===== src/rtl/fp_accum_seq.sv =====
// Sequential floating-point accumulator: sums N_SAMPLES IEEE-754 singles through an
// external combinational adder. Define ACCUM_PIPE_EN to register the adder operand (adds a WAIT state).
module fp_accum_seq #(
    parameter int N_SAMPLES = 8,
    parameter int CNT_W     = 4
) (
    input  logic             clk,
    input  logic             rst_n,
    input  logic             in_valid,
    output logic             in_ready,
    input  logic [31:0]      in_data,
    input  logic             flush,
    output logic [31:0]      add_a,
    output logic [31:0]      add_b,
    input  logic [31:0]      add_res,
    output logic             sum_valid,
    input  logic             sum_ready,
    output logic [31:0]      sum_data,
    output logic             busy,
    output logic [CNT_W-1:0] sample_cnt
);

`ifdef ACCUM_PIPE_EN
    typedef enum logic [1:0] {IDLE = 2'd0, ACC = 2'd1, DONE = 2'd2, WAIT = 2'd3} state_e;
`else
    typedef enum logic [1:0] {IDLE = 2'd0, ACC = 2'd1, DONE = 2'd2} state_e;
`endif

    localparam logic [CNT_W-1:0] LAST_CNT = CNT_W'(N_SAMPLES);
    localparam logic [CNT_W-1:0] ONE_CNT  = CNT_W'(1);

    state_e            state_q, state_d;
    logic [31:0]       acc_q, acc_d;
    logic [CNT_W-1:0]  cnt_q, cnt_d;
    logic [CNT_W-1:0]  cnt_inc;
    logic              in_ready_q;
    logic              sum_valid_q;
    logic              busy_q;
    logic              take;
`ifdef ACCUM_PIPE_EN
    logic [31:0]       opnd_q, opnd_d;
`endif

    // in_ready is a register so it stays low through reset and rises on the first edge after release.
    assign take    = in_valid & in_ready_q;
    assign cnt_inc = cnt_q + ONE_CNT;

    always_comb begin
        state_d = state_q;
        acc_d   = acc_q;
        cnt_d   = cnt_q;
`ifdef ACCUM_PIPE_EN
        opnd_d  = opnd_q;
`endif
        if (flush && !(state_q == DONE && sum_ready)) begin
            state_d = IDLE;
            acc_d   = 32'h0000_0000;
            cnt_d   = '0;
        end else begin
            case (state_q)
                IDLE: begin
                    if (take) begin
                        acc_d   = in_data;
                        cnt_d   = ONE_CNT;
                        state_d = (ONE_CNT == LAST_CNT) ? DONE : ACC;
                    end
                end
                ACC: begin
                    if (take) begin
                        cnt_d = cnt_inc;
`ifdef ACCUM_PIPE_EN
                        opnd_d  = in_data;
                        state_d = WAIT;
`else
                        acc_d   = add_res;
                        state_d = (cnt_inc == LAST_CNT) ? DONE : ACC;
`endif
                    end
                end
`ifdef ACCUM_PIPE_EN
                WAIT: begin
                    acc_d   = add_res;
                    state_d = (cnt_q == LAST_CNT) ? DONE : ACC;
                end
`endif
                DONE: begin
                    if (sum_ready) begin
                        state_d = IDLE;
                        acc_d   = 32'h0000_0000;
                        cnt_d   = '0;
                    end
                end
                default: begin
                    state_d = IDLE;
                    acc_d   = 32'h0000_0000;
                    cnt_d   = '0;
                end
            endcase
        end
    end

    // Status outputs are derived from the next state so they line up with the state register.
    always_ff @(posedge clk or negedge rst_n) begin
        if (!rst_n) begin
            state_q     <= IDLE;
            acc_q       <= 32'h0000_0000;
            cnt_q       <= '0;
            in_ready_q  <= 1'b0;
            sum_valid_q <= 1'b0;
            busy_q      <= 1'b0;
`ifdef ACCUM_PIPE_EN
            opnd_q      <= 32'h0000_0000;
`endif
        end else begin
            state_q     <= state_d;
            acc_q       <= acc_d;
            cnt_q       <= cnt_d;
            in_ready_q  <= (state_d == IDLE) || (state_d == ACC);
            sum_valid_q <= (state_d == DONE);
            busy_q      <= (state_d != IDLE);
`ifdef ACCUM_PIPE_EN
            opnd_q      <= opnd_d;
`endif
        end
    end

`ifdef ACCUM_PIPE_EN
    assign add_a = (state_q == ACC || state_q == WAIT) ? acc_q  : 32'h0000_0000;
    assign add_b = (state_q == ACC || state_q == WAIT) ? opnd_q : 32'h0000_0000;
`else
    assign add_a = (state_q == ACC) ? acc_q   : 32'h0000_0000;
    assign add_b = (state_q == ACC) ? in_data : 32'h0000_0000;
`endif

    assign in_ready   = in_ready_q;
    assign sum_valid  = sum_valid_q;
    assign sum_data   = acc_q;
    assign busy       = busy_q;
    assign sample_cnt = cnt_q;

endmodule


===== config.mk =====
export PLATFORM = asap7
export DESIGN_NAME = fp_accum_seq
export DESIGN_NICKNAME = d
export VERILOG_FILES = /design/src/rtl/fp_accum_seq.sv
export SDC_FILE = /design/constraint.sdc
export NUM_CORES = 1
export LEC_CHECK = 0
export BUFFER_PORTS_ARGS = -buffer_cell BUFx2_ASAP7_75t_R
export CAP_MARGIN = 10
export CELL_PAD_IN_SITES_DETAIL_PLACEMENT = 1
export CELL_PAD_IN_SITES_GLOBAL_PLACEMENT = 1
export CORE_MARGIN = 1
export CORE_UTILIZATION = 34
export CORNER = TC
export DETAILED_ROUTE_END_ITERATION = 10
export PLACE_DENSITY_LB_ADDON = 0.1
export REMOVE_ABC_BUFFERS = 1
export SLEW_MARGIN = 20
export SYNTH_ARGS = -nofsm -noshare
export SYNTH_HDL_FRONTEND = slang
export SYNTH_SLANG_ARGS = --single-unit

===== constraint.sdc =====
# times in ps, capacitances in fF
create_clock -name clk -period 290 [get_ports clk]
set_input_delay 0 -clock clk [delete_from_list [all_inputs] [get_ports clk]]
set_output_delay 0 -clock clk [all_outputs]
set_load 5 [all_outputs]

# Word level (Yosys, flattened, before mapping)
# Index checks and enable logic that the tools add are counted.
# totals
out_inout_bits	103
in_bits	69
reg_bits	41
wordCells	42
# classes
eq_ne	8
n_reduce_logical	8
add_sub_neg	1
n_bitwise	1
mux	18
# op_table
op	n
$mux 32	6
$pmux 32 s3	1
$mux 4	4
$pmux 4 s3	1
$mux 2	5
$ne 3x3->1 const B	2
$pmux 2 s3	1
$add 4x1->4 const B	1
$eq 2x1->1 const B	2
$eq 2x2->1 const B	2
$eq 4x4->1 const B	1
$logic_not 2->1	2
$ne 3x2->1 const B	1
$reduce_and 3->1	1
$logic_and 1x1->1	2
$reduce_bool 2->1	1
$and 1x1->1	1
$logic_not 1->1	1
$logic_or 1x1->1	1

# Logic depth before layout (Yosys ltp)
# Gate-level depths: netlist of run 1.
# depth
depth_word	8
ltp_mapped	6
depth_no_buf	4

# Worst setup path before layout of run 1
# Ideal clock, no wire load.
# synth_path
path_kind	flip-flop to flip-flop
from	reg state_q[0]
to	reg cnt_q[0], in the netlist sample_cnt[0]
stages_incl_launch_ff	7
arrival_ps	215.4
synth_period_minus_slack_ps	243.3
t_required_ps	262.1
setup_slack_ps	46.7
n_path_buf	2
setup_ps	27.9
path_cell_list	DFFASRHQNx1 > INVx3 > OR3x1 > AO21x1 > BUFx6f > BUFx12f > OAI22x1
# synth_between
elab_chain_cells	6
word_cells_on_any_way	12
classes_between	5 x eq/ne; 2 x mux; 5 x reduce/logical
# synth_rtl
element	line_no	rtl
start, declared	32	state_e state_q, state_d;
start signal, assigned	115	state_q <= state_d;
$eq 2x2->1	55, 60	
$logic_and 1x1->1	55	if (flush && !(state_q == DONE && sum_ready)) begin
$logic_not 1->1	55	
$logic_and 1x1->1	55	
$ne 3x3->1 (no source line) or $ne 3x2->1 (tied branches)	n/a	
$reduce_and 3->1 (no source line)	n/a	
end signal, assigned	117	cnt_q <= cnt_d;
end, declared	34	logic [CNT_W-1:0] cnt_q, cnt_d;
# Several ways; a longest one is shown, not always the timed one.
# A chain may end at the register's enable or synchronous reset.

# Worst setup path after layout of run 1
# layout_path
from	reg state_q[0]
to	reg acc_q[30], in the netlist sum_data[30]
# layout_between
elab_chain_cells	6
word_cells_on_any_way	12
classes_between	5 x eq/ne; 2 x mux; 5 x reduce/logical
# layout_rtl
element	line_no	rtl
$eq 2x2->1	55, 60	
$logic_and 1x1->1	55	
$logic_not 1->1	55	
$logic_and 1x1->1	55	
$ne 3x3->1 (no source line) or $ne 3x2->1 (tied branches)	n/a	
$reduce_and 3->1 (no source line)	n/a	
end signal, assigned	106	acc_q <= 32'h0000_0000;
end signal, assigned	116	acc_q <= acc_d;
end, declared	33	logic [31:0] acc_q, acc_d;
# Several ways; a longest one is shown, not always the timed one.

==> results.md, run 1 <==
* Overall global routing resource usage at 0.0902
* Final hold vios at 0
* Routed vias/inst at 6.01
* Measured slew at the worst slew-check pin at 142 ps
* WP buf/inv at 3
* Most common cell after layout, fill and taps aside: BUFx2
* Area growth, synth to finish at 64.3%
* WL per Instance at between 1.5 and 2 um
* DRC Markers at 0
* Largest family of logic cells by synthesized area: compound AO/OA/AOI/OAI gates
* Diodes inserted at 0
* Worst setup path class: register to register
* Clock latency on the worst-skew pair at 55 ps
* Startpoint types: register
* Hold Path Class: primary input to register
* Number of buffers created by CTS at 5
* Min Clock Period, post-route at about 280 ps
* H-Tree Level Count at 2
* Most frequent cells in the layout: 308 x BUFx2, 64 x AND3x1, 40 x INVx1, 40 x DFFASRHQNx1, 40 x TIEHIx1
* Clk buf depth at 2
* First-pass GRT wire length at 1.98 mm
* Post-synthesis sequential area ratio at 0.379
* Post-DP HPWL at 818 um
* Largest net degree at the start of global routing at 98
* CP max FO at 13
* Post-Syn Area per Cell at 0.132 um2
* Io pins at between 150 and 200
* Simple-Gate Fraction of Synth Area at 0.244
* Crit-path cells: INVx3 > OR3x1 > AO21x2 > BUFx3 > OAI22x1 > BUFx2
* Final instance area at 65.7 um2
* Leak at approximately 53 nW
* Initial DRC count at 65
* Worst path top cell family by delay: buffers and inverters
* Total power at 0.000481 W
* Main flop type after synthesis: DFFASRHQNx1
* Die ar. at 165 um2
* Synth top area share at 0.379
* Slew margin rel. at 0.556
* Final WL at 1.30 mm
* Routed Antenna Nets at 0
* Req. time, crit path at approximately 330 ps
* Slowest-stage cell, CP: DFFASRHQNx1
* Placed cell area at 54.3 um2
* XOR/XNOR Fraction of Synth Area at 0
* Hold path cells at 5
* TNS Setup at 0 ps
* Cell depth of the worst setup path at 6
* FF-to-FF path depth at 6
* Crit share post-route at 0.950
* Finished Layout Cells at ~710
* Initial DRT Pass Iterations at 4
* Hold Worst Slack at 4.28 ps
* Clk slew on worst S/H paths at 23 ps
* Yosys synthesis warning count at 1
* Initial Utilization at 0.352
* Final setup viols at 0
* CTS Root Cell: BUFx4
* Max cap viols at 0
* CTS tree: done
* Adder-cell share of the synthesized area at 0
* Port bufs at 171
* Placed cell count at 568
* Netlist cell types at 25
* CP Capture Type: register
* Total setup buffers inserted after CTS at 0
* Die H at between 10 and 15 um
* RD Place Congestion at 0.537
* Synth area leaders: DFFASRHQNx1 38%, AND3x1 14%, OAI22x1 12%
* Fin nets at 704
* Die W at 12.8 um
* Max frequency at 3.63 GHz
* Post-synthesis compound-gate area fraction at 0.252
* Cell Pwr Density at 7320 nW/um2
* GRT Residual Overflow at 0
* RSZ-0062 raised after global routing: no
* Register bit count reported by yosys at 40
* Fillcell total at 990
* Slew Viols, Final at 0
* Post-synthesis cell count at 304
* Share of synthesized registers carrying an async set or reset at 1.00
* # rows at 39
* Slowest cell delay on critical path at a little under 70 ps
* Status: finished clean
* VDD IR max at 3440 uV
* Arrival time at the worst endpoint at 315 ps
* Core area at 114 um2
* Synth area leader: DFFASRHQNx1
* Via count at 4286
* Vias in the first global route at 4216
* Clock skew at ~3 ps
* Clock sinks at 40
* Layout cell share with drive strength beyond 1 at 0.572
* Synthesized area at 40.0 um2
[cell usage after synthesis (2+ instances only)]
master	count
INVx1	40
NAND2x1	3
DFFASRHQNx1	40
OA33x2	2
OR4x1	2
AND3x1	64
AOI21x1	34
AND2x2	32
BUFx2	23
NOR2x1	2
AO21x1	5
OR3x1	4
BUFx12f	3
OAI21x1	3
BUFx3	5
OAI22x1	33
[flip-flops by register name (all words and copies together), names as in the netlist]
signal,count
sum_data,32
sample_cnt,4
state_q,2
busy,1
in_ready,1
[stage by stage]
| stage | util | setup slack (ps) |
|---|---|---|
| global placement | 0.478 | 38.6 |
| finish | 0.577 | 14.6 |
| global route | 0.577 | 7.49 |
| detailed placement | 0.478 | 35.4 |
| floorplan | - | -303 |
| CTS | 0.561 | 16.2 |
[path summary, 6_finish.rpt]
check	from	to	slack, ps
max	state_q[0]	sum_data[30]	15
min	in_valid	sample_cnt[3]	4
max reg2reg	state_q[0]	sum_data[30]	15
min reg2reg	sample_cnt[3]	sample_cnt[3]	62
max in group asynchronous	rst_n	state_q[1]	191
min in group asynchronous	rst_n	in_ready	13
[kinds of logic (layout without fill, tap and decap cells)]
| kind of cell | Yosys count | count (layout) |
|---|---|---|
| flip-flops | 40 | 40 |
| other | 1 | 40 |
| buffers and inverters | 74 | 366 |
| AND/OR/NAND/NOR | 110 | 110 |
| AO/OA/AOI/OAI | 79 | 79 |
[cell type report]
class                           instances  area [um2]  area share
Clock buffer                            7       0.787      0.0120
Tie cell                               40        1.75      0.0266
Inverter                               42        1.88      0.0286
Multi-Input combinational cell        189        19.9       0.302
Tap cell                               78        2.27      0.0346
Sequential cell                        40        15.2       0.231
Timing Repair Buffer                  317        24.0       0.365
[worst register-to-register path, stage by stage, from the launching register on]
cell and delay, ps:
DFFASRHQNx1 69, INVx3 19, OR3x1 43, AO21x2 40, BUFx3 39, OAI22x1 27, BUFx2 24
[routing by layer]
layer,global-route usage,wire (um),up-vias
M1,-,-,1652
M2,0.191,469,2300
M3,0.185,639,260
M4,0.0362,127,74
M5,0.0287,58,0
M6,0,0,0
M7,0,0,-
[what timing repair did]
action                                  in CTS  in global routing
endpoints found under the hold margin       79                 46
resized for setup                            0                  4
endpoints found under the setup margin       0                 28
hold buffers                               119                 18
[power by group]
| part | internal [W] | switching [W] | total [W] |
|---|---|---|---|
| clock | 0.0000491 | 0.0000507 | 0.0000998 |
| sequential | 0.000121 | 0.00000911 | 0.000130 |
| combinational | 0.000112 | 0.000139 | 0.000251 |
Power figures use the tool's default switching activity.
==> inputs of run 2 (changes only) <==
--- a/config.mk
+++ b/config.mk
@@ -9,9 +9,11 @@
 export CAP_MARGIN = 10
 export CELL_PAD_IN_SITES_DETAIL_PLACEMENT = 1
 export CELL_PAD_IN_SITES_GLOBAL_PLACEMENT = 1
-export CORE_MARGIN = 1
+export CORE_MARGIN = 2
 export CORE_UTILIZATION = 34
 export CORNER = TC
+export CTS_CLUSTER_DIAMETER = 25
+export CTS_CLUSTER_SIZE = 14
 export DETAILED_ROUTE_END_ITERATION = 10
 export PLACE_DENSITY_LB_ADDON = 0.1
 export REMOVE_ABC_BUFFERS = 1
==> results.md, run 2 (synthesis results as in run 1) <==
* Status: finished clean (unchanged)
* GRT Residual Overflow at 0 (unchanged)
* H-Tree Level Count at 2 (unchanged)
* # rows at 39 (unchanged)
* Worst path top cell family by delay: buffers and inverters (unchanged)
* Post-DP HPWL at 1.03 mm (was 818 um)
* Leak at 52.2 nW (was 53.4 nW)
* VDD IR max at 2730 uV (was 3440 uV)
* Clock sinks at 40 (unchanged)
* Hold Path Class: primary input to asynchronous set/reset pin (was primary input to register)
* WL per Instance at 2.01 um (was 1.82 um)
* Worst setup path class: register to primary output (was register to register)
* Max reg flops at 32 (unchanged)
* Most frequent cells in the layout: 310 x BUFx2, 64 x AND3x1, 40 x INVx1, 40 x DFFASRHQNx1, 40 x TIEHIx1 (was 308 x BUFx2, 64 x AND3x1, 40 x INVx1, 40 x DFFASRHQNx1, 40 x TIEHIx1)
* Max frequency at 3.57 GHz (was 3.63 GHz)
* Routed Antenna Nets at 0 (unchanged)
* Clock skew at 3.00 ps (was 3.01 ps)
* Initial Utilization at 0.353 (was 0.352)
* First-pass GRT wire length at 2.18 mm (was 1.98 mm)
* Slowest-stage cell, CP: DFFASRHQNx1 (unchanged)
* Measured slew at the worst slew-check pin at 114 ps (was 142 ps)
* Slew margin rel. at 0.645 (was 0.556)
* Io pins at 172 (unchanged)
* Largest net degree at the start of global routing at 64 (was 98)
* WP buf/inv at 3 (unchanged)
* CP max FO at 34 (was 13)
* Final hold vios at 0 (unchanged)
* DRC Markers at 0 (unchanged)
* Crit-path cells: INVx3 > BUFx3 > AND3x1 > BUFx2 (was INVx3 > OR3x1 > AO21x2 > BUFx3 > OAI22x1 > BUFx2)
* Most common cell after layout, fill and taps aside: BUFx2 (unchanged)
* CTS Root Cell: BUFx4 (unchanged)
* Min Clock Period, post-route at 280 ps (was 275 ps)
* Max cap viols at 0 (unchanged)
* Final WL at 1.43 mm (was 1.30 mm)
* CP Capture Type: primary output (was register)
* Vias in the first global route at 4146 (was 4216)
* Area growth, synth to finish at 62.9% (was 64.3%)
* Clk slew on worst S/H paths at 23 ps (about the same)
* Clk buf depth at 2 (unchanged)
* Arrival time at the worst endpoint at 280 ps (was 315 ps)
* Clock latency on the worst-skew pair at 55 ps (about the same)
* RD Place Congestion at 0.560 (was 0.537)
* Die W at 14.8 um (was 12.8 um)
* Crit share post-route at 0.965 (was 0.950)
* Initial DRC count at 87 (was 65)
* Diodes inserted at 0 (unchanged)
* Overall global routing resource usage at 0.0746 (was 0.0902)
* Layout cell share with drive strength beyond 1 at 0.572 (about the same)
* Core area at 113 um2 (was 114 um2)
* Placed cell area at 54.3 um2 (about the same)
* CTS tree: done (unchanged)
* Initial DRT Pass Iterations at 4 (unchanged)
* Slowest cell delay on critical path at 71 ps (was 69 ps)
* Final setup viols at 0 (unchanged)
* Final instance area at 65.1 um2 (was 65.7 um2)
* Fin nets at 704 (unchanged)
* Req. time, crit path at 290 ps (was 330 ps)
* Via count at 4270 (was 4286)
* Port bufs at 171 (unchanged)
* Number of buffers created by CTS at 5 (unchanged)
* Cell Pwr Density at 7300 nW/um2 (was 7320 nW/um2)
* Die ar. at 220 um2 (was 165 um2)
* TNS Setup at 0 ps (unchanged)
* Startpoint types: register (unchanged)
* Die H at 14.8 um (was 12.8 um)
* Slew Viols, Final at 0 (unchanged)
* Routed vias/inst at 5.98 (was 6.01)
-- run 2: changes by cell type in the layout (fill, tap and decap cells not counted) --
cell	change
BUFx2	+2
BUFx8	+2
BUFx10	-1
BUFx16f	-1
BUFx24	-1
BUFx3	+1
BUFx6f	-1
-- run 2: power breakdown --
part / switching (W) / internal (W)
Clock: 0.0000507 / 0.0000494
Sequential: 0.00000984 / 0.000121
Combinational: 0.000138 / 0.000107
Total: 0.000199 / 0.000277
-- run 2: timing repair --
action,in CTS,in global routing
setup endpoints to repair,0,11
hold buffers,116,21
endpoints found under the hold margin,78,49
setup buffers,0,0
gates resized for setup,0,1
-- run 2: through the flow --
step / util / setup WS [ps] / total power (W) / hold WS [ps] / cells
finish: 0.576 / 10.1 / 0.000476 / 2.75 / 714
global placement: 0.480 / 36.2 / 0.000335 / 26.7 / 569
global route: 0.576 / -0.839 / 0.000495 / 3.79 / 714
detailed placement: 0.480 / 33.1 / 0.000336 / 27.1 / 569
floorplan: - / -303 / 0.000270 / -21.2 / 311
CTS: 0.562 / 14.2 / 0.000472 / -34.7 / 693
-- run 2: area by class of cell --
type | instances | area [um2]
Clock buffer | 8 | 0.831
Fill cell | 971 | 48.0
Inverter | 42 | 1.88
Multi-Input combinational cell | 189 | 19.9
Sequential cell | 40 | 15.2
Tap cell | 78 | 2.27
Tie cell | 40 | 1.75
Timing Repair Buffer | 317 | 23.4
-- run 2: path summary, 6_finish.rpt --
check / startpoint / end / slack (ps) / depth (start not counted)
max: state_q[0] / add_b[29] / 10 / 4
min: rst_n / sample_cnt[0] / 3 / 4
max reg2reg: state_q[1] / sum_data[28] / 18 / 5
min reg2reg: sample_cnt[3] / sample_cnt[3] / 60 / 1
max in group asynchronous: rst_n / sum_data[4] / 195 / 5
min in group clk: in_valid / sample_cnt[3] / 5 / 5
-- run 2: worst register-to-register path, stage by stage, from the launching register on --
cell and delay, ps:
DFFASRHQNx1 75, OR3x1 48, AO21x2 33, BUFx3 42
OAI22x1 36, BUFx2 23
-- run 2: layer usage --
metal  routed length (um)  part of all wire  track usage  vias to the layer above
M5                     84             0.059       0.0305                        0
M2                    486              0.34        0.139                     2224
M3                    662              0.46        0.144                      308
M4                    199              0.14       0.0540                       85
M7                      0                 0            0                        -
M6                      0                 0            0                        0
M1                      -                 -            -                     1653
==> inputs of run 3 (changes only) <==
--- a/config.mk
+++ b/config.mk
@@ -15,7 +15,7 @@
 export CTS_CLUSTER_DIAMETER = 25
 export CTS_CLUSTER_SIZE = 14
 export DETAILED_ROUTE_END_ITERATION = 10
-export PLACE_DENSITY_LB_ADDON = 0.1
+export PLACE_DENSITY_LB_ADDON = 0.2
 export REMOVE_ABC_BUFFERS = 1
 export SLEW_MARGIN = 20
 export SYNTH_ARGS = -nofsm -noshare
==> results.md, run 3 (synthesis results as in run 1) <==
* Initial Utilization at 0.353 (unchanged)
* Util after Layout at 0.578 (was 0.576)
* Fin nets at 705 (was 704)
* Die ar. at 220 um2 (unchanged)
* Cell Pwr Density at 7330 nW/um2 (was 7300 nW/um2)
* Area growth, synth to finish at 63.5% (was 62.9%)
* Total setup buffers inserted after CTS at 0 (unchanged)
* Layout cell share with drive strength beyond 1 at 0.573 (was 0.572)
* GRT Residual Overflow at 0 (unchanged)
* RSZ-0062 raised after global routing: no
* Hold Path Class: primary input to register (was primary input to asynchronous set/reset pin)
* Diodes inserted at 0 (unchanged)
* Largest net degree at the start of global routing at 98 (was 64)
* # rows at 39 (unchanged)
* CTS tree: done (unchanged)
* CP max FO at 97 (was 34)
* RD Place Congestion at 0.572 (was 0.560)
* Req. time, crit path at 290 ps (about the same)
* Die H at 14.8 um (unchanged)
* Port bufs at 171 (unchanged)
* First-pass GRT wire length at 2.22 mm (was 2.18 mm)
* Arrival time at the worst endpoint at 312 ps (was 280 ps)
* Final setup viols at 33 (was 0)
* Clk buf depth at 2 (unchanged)
* M3 routed WL at 719 um (was 662 um)
* Worst setup path class: register to primary output (unchanged)
* Io pins at 172 (unchanged)
* Overall global routing resource usage at 0.0762 (was 0.0746)
* Max reg flops at 32 (unchanged)
* Leak at 52.6 nW (was 52.2 nW)
* Clock sinks at 40 (unchanged)
* Startpoint types: register (unchanged)
* Most common cell after layout, fill and taps aside: BUFx2 (unchanged)
* VDD IR max at 2990 uV (was 2730 uV)
* Measured slew at the worst slew-check pin at 186 ps (was 114 ps)
* Routed wl M4 at 179 um (was 199 um)
* Vias in the first global route at 4238 (was 4146)
* Clk slew on worst S/H paths at 23 ps (about the same)
* H-Tree Level Count at 2 (unchanged)
* CP Capture Type: primary output (unchanged)
* Hold Worst Slack at 2.27 ps (was 2.75 ps)
* Core area at 113 um2 (unchanged)
* Final hold vios at 0 (unchanged)
* WL M2 at 459 um (was 486 um)
* CTS Root Cell: BUFx4 (unchanged)
* Top routing layer in use: M5 (unchanged)
* Die W at 14.8 um (unchanged)
* Status: finished with violations (was finished clean)
* Initial DRC count at 101 (was 87)
* Crit share post-route at 1.08 (was 0.965)
* Max cap viols at 0 (unchanged)
* Internal reg-to-reg setup slack at 7 ps (was 18 ps)
* Max frequency at 3.20 GHz (was 3.57 GHz)
* Slew Viols, Final at 0 (unchanged)
* Slew margin rel. at 0.419 (was 0.645)
* Post-DP HPWL at 1.02 mm (was 1.03 mm)
* Most frequent cells in the layout: 312 x BUFx2, 64 x AND3x1, 40 x INVx1, 40 x DFFASRHQNx1, 40 x TIEHIx1 (was 310 x BUFx2, 64 x AND3x1, 40 x INVx1, 40 x DFFASRHQNx1, 40 x TIEHIx1)
* Initial DRT Pass Iterations at 2 (was 4)
* Failing checks: setup timing
* Min Clock Period, post-route at 312 ps (was 280 ps)
* Final worst setup slack at -22.4 ps (was 10.1 ps)
* Final WL at 1.46 mm (was 1.43 mm)
* Clock latency on the worst-skew pair at 57 ps (was 55 ps)
* Clock skew at 3.84 ps (was 3.00 ps)
* WL per Instance at 2.04 um (was 2.01 um)
* Number of buffers created by CTS at 5 (unchanged)
* Routed Antenna Nets at 0 (unchanged)
* Routed vias/inst at 5.97 (was 5.98)
* Via count at 4266 (was 4270)
* DRC Markers at 0 (unchanged)
## run 3: changes by cell type in the layout (fill, tap and decap cells not counted)
cell,delta
BUFx6f,+1
BUFx2,+2
BUFx12f,+1
BUFx8,-1
BUFx3,-3
BUFx5,+1
## run 3: worst max-delay path, stage by stage (launching register included)
cell and delay [ps]:
DFFASRHQNx1 71, INVx3 17, BUFx12f 32, AND3x1 50
BUFx2 29
## run 3: timing repair
item	CTS	global route
endpoints found under the hold margin	79	46
setup endpoints to repair	52	62
hold buffers	119	20
resized for setup	1	3
pin swaps	0	0
## run 3: cell type report
type,count,area [um2]
tap,78,2.27
clock buffer,8,0.831
fill,966,47.8
timing repair buffer,318,23.6
sequential,40,15.2
multi-input combinational,189,19.9
tie,40,1.75
inverter,42,1.88
## run 3: through the flow
stage	cell area [um2]	setup TNS, ps	cells	total power [W]	setup slack, ps
CTS	63.8	0	695	0.000475	2.50
floorplan	38.6	-16219	311	0.000270	-303
detailed placement	54.3	0	568	0.000337	37.4
finish	65.4	-384	715	0.000479	-22.4
global route	65.4	0	715	0.000497	0.876
global placement	54.3	0	568	0.000335	39.1
## run 3: path summary, 6_finish.rpt
| kind | to | from | depth (start not counted) |
|---|---|---|---|
| hold / removal | sample_cnt[3] | in_valid | 5 |
| min in group asynchronous | sum_data[22] | rst_n | 5 |
| max in group asynchronous | sum_data[16] | rst_n | 5 |
| setup / recovery | add_b[23] | state_q[0] | 4 |
| hold reg to reg | sample_cnt[3] | sample_cnt[3] | 1 |
| setup reg to reg | sum_data[25] | state_q[0] | 6 |
## run 3: metal layers
metal  vias up  global-route usage
M7           -                   0
M6           0                   0
M5           0              0.0359
M4         102              0.0457
M3         289               0.160
M2        2220               0.130
M1        1655                   -
## run 3: power breakdown
part	internal [W]	switching (W)	total [W]
Combinational	0.000108	0.000139	0.000248
Clock	0.0000495	0.0000517	0.000101
Sequential	0.000121	0.00000924	0.000130
Total	0.000279	0.000200	0.000479
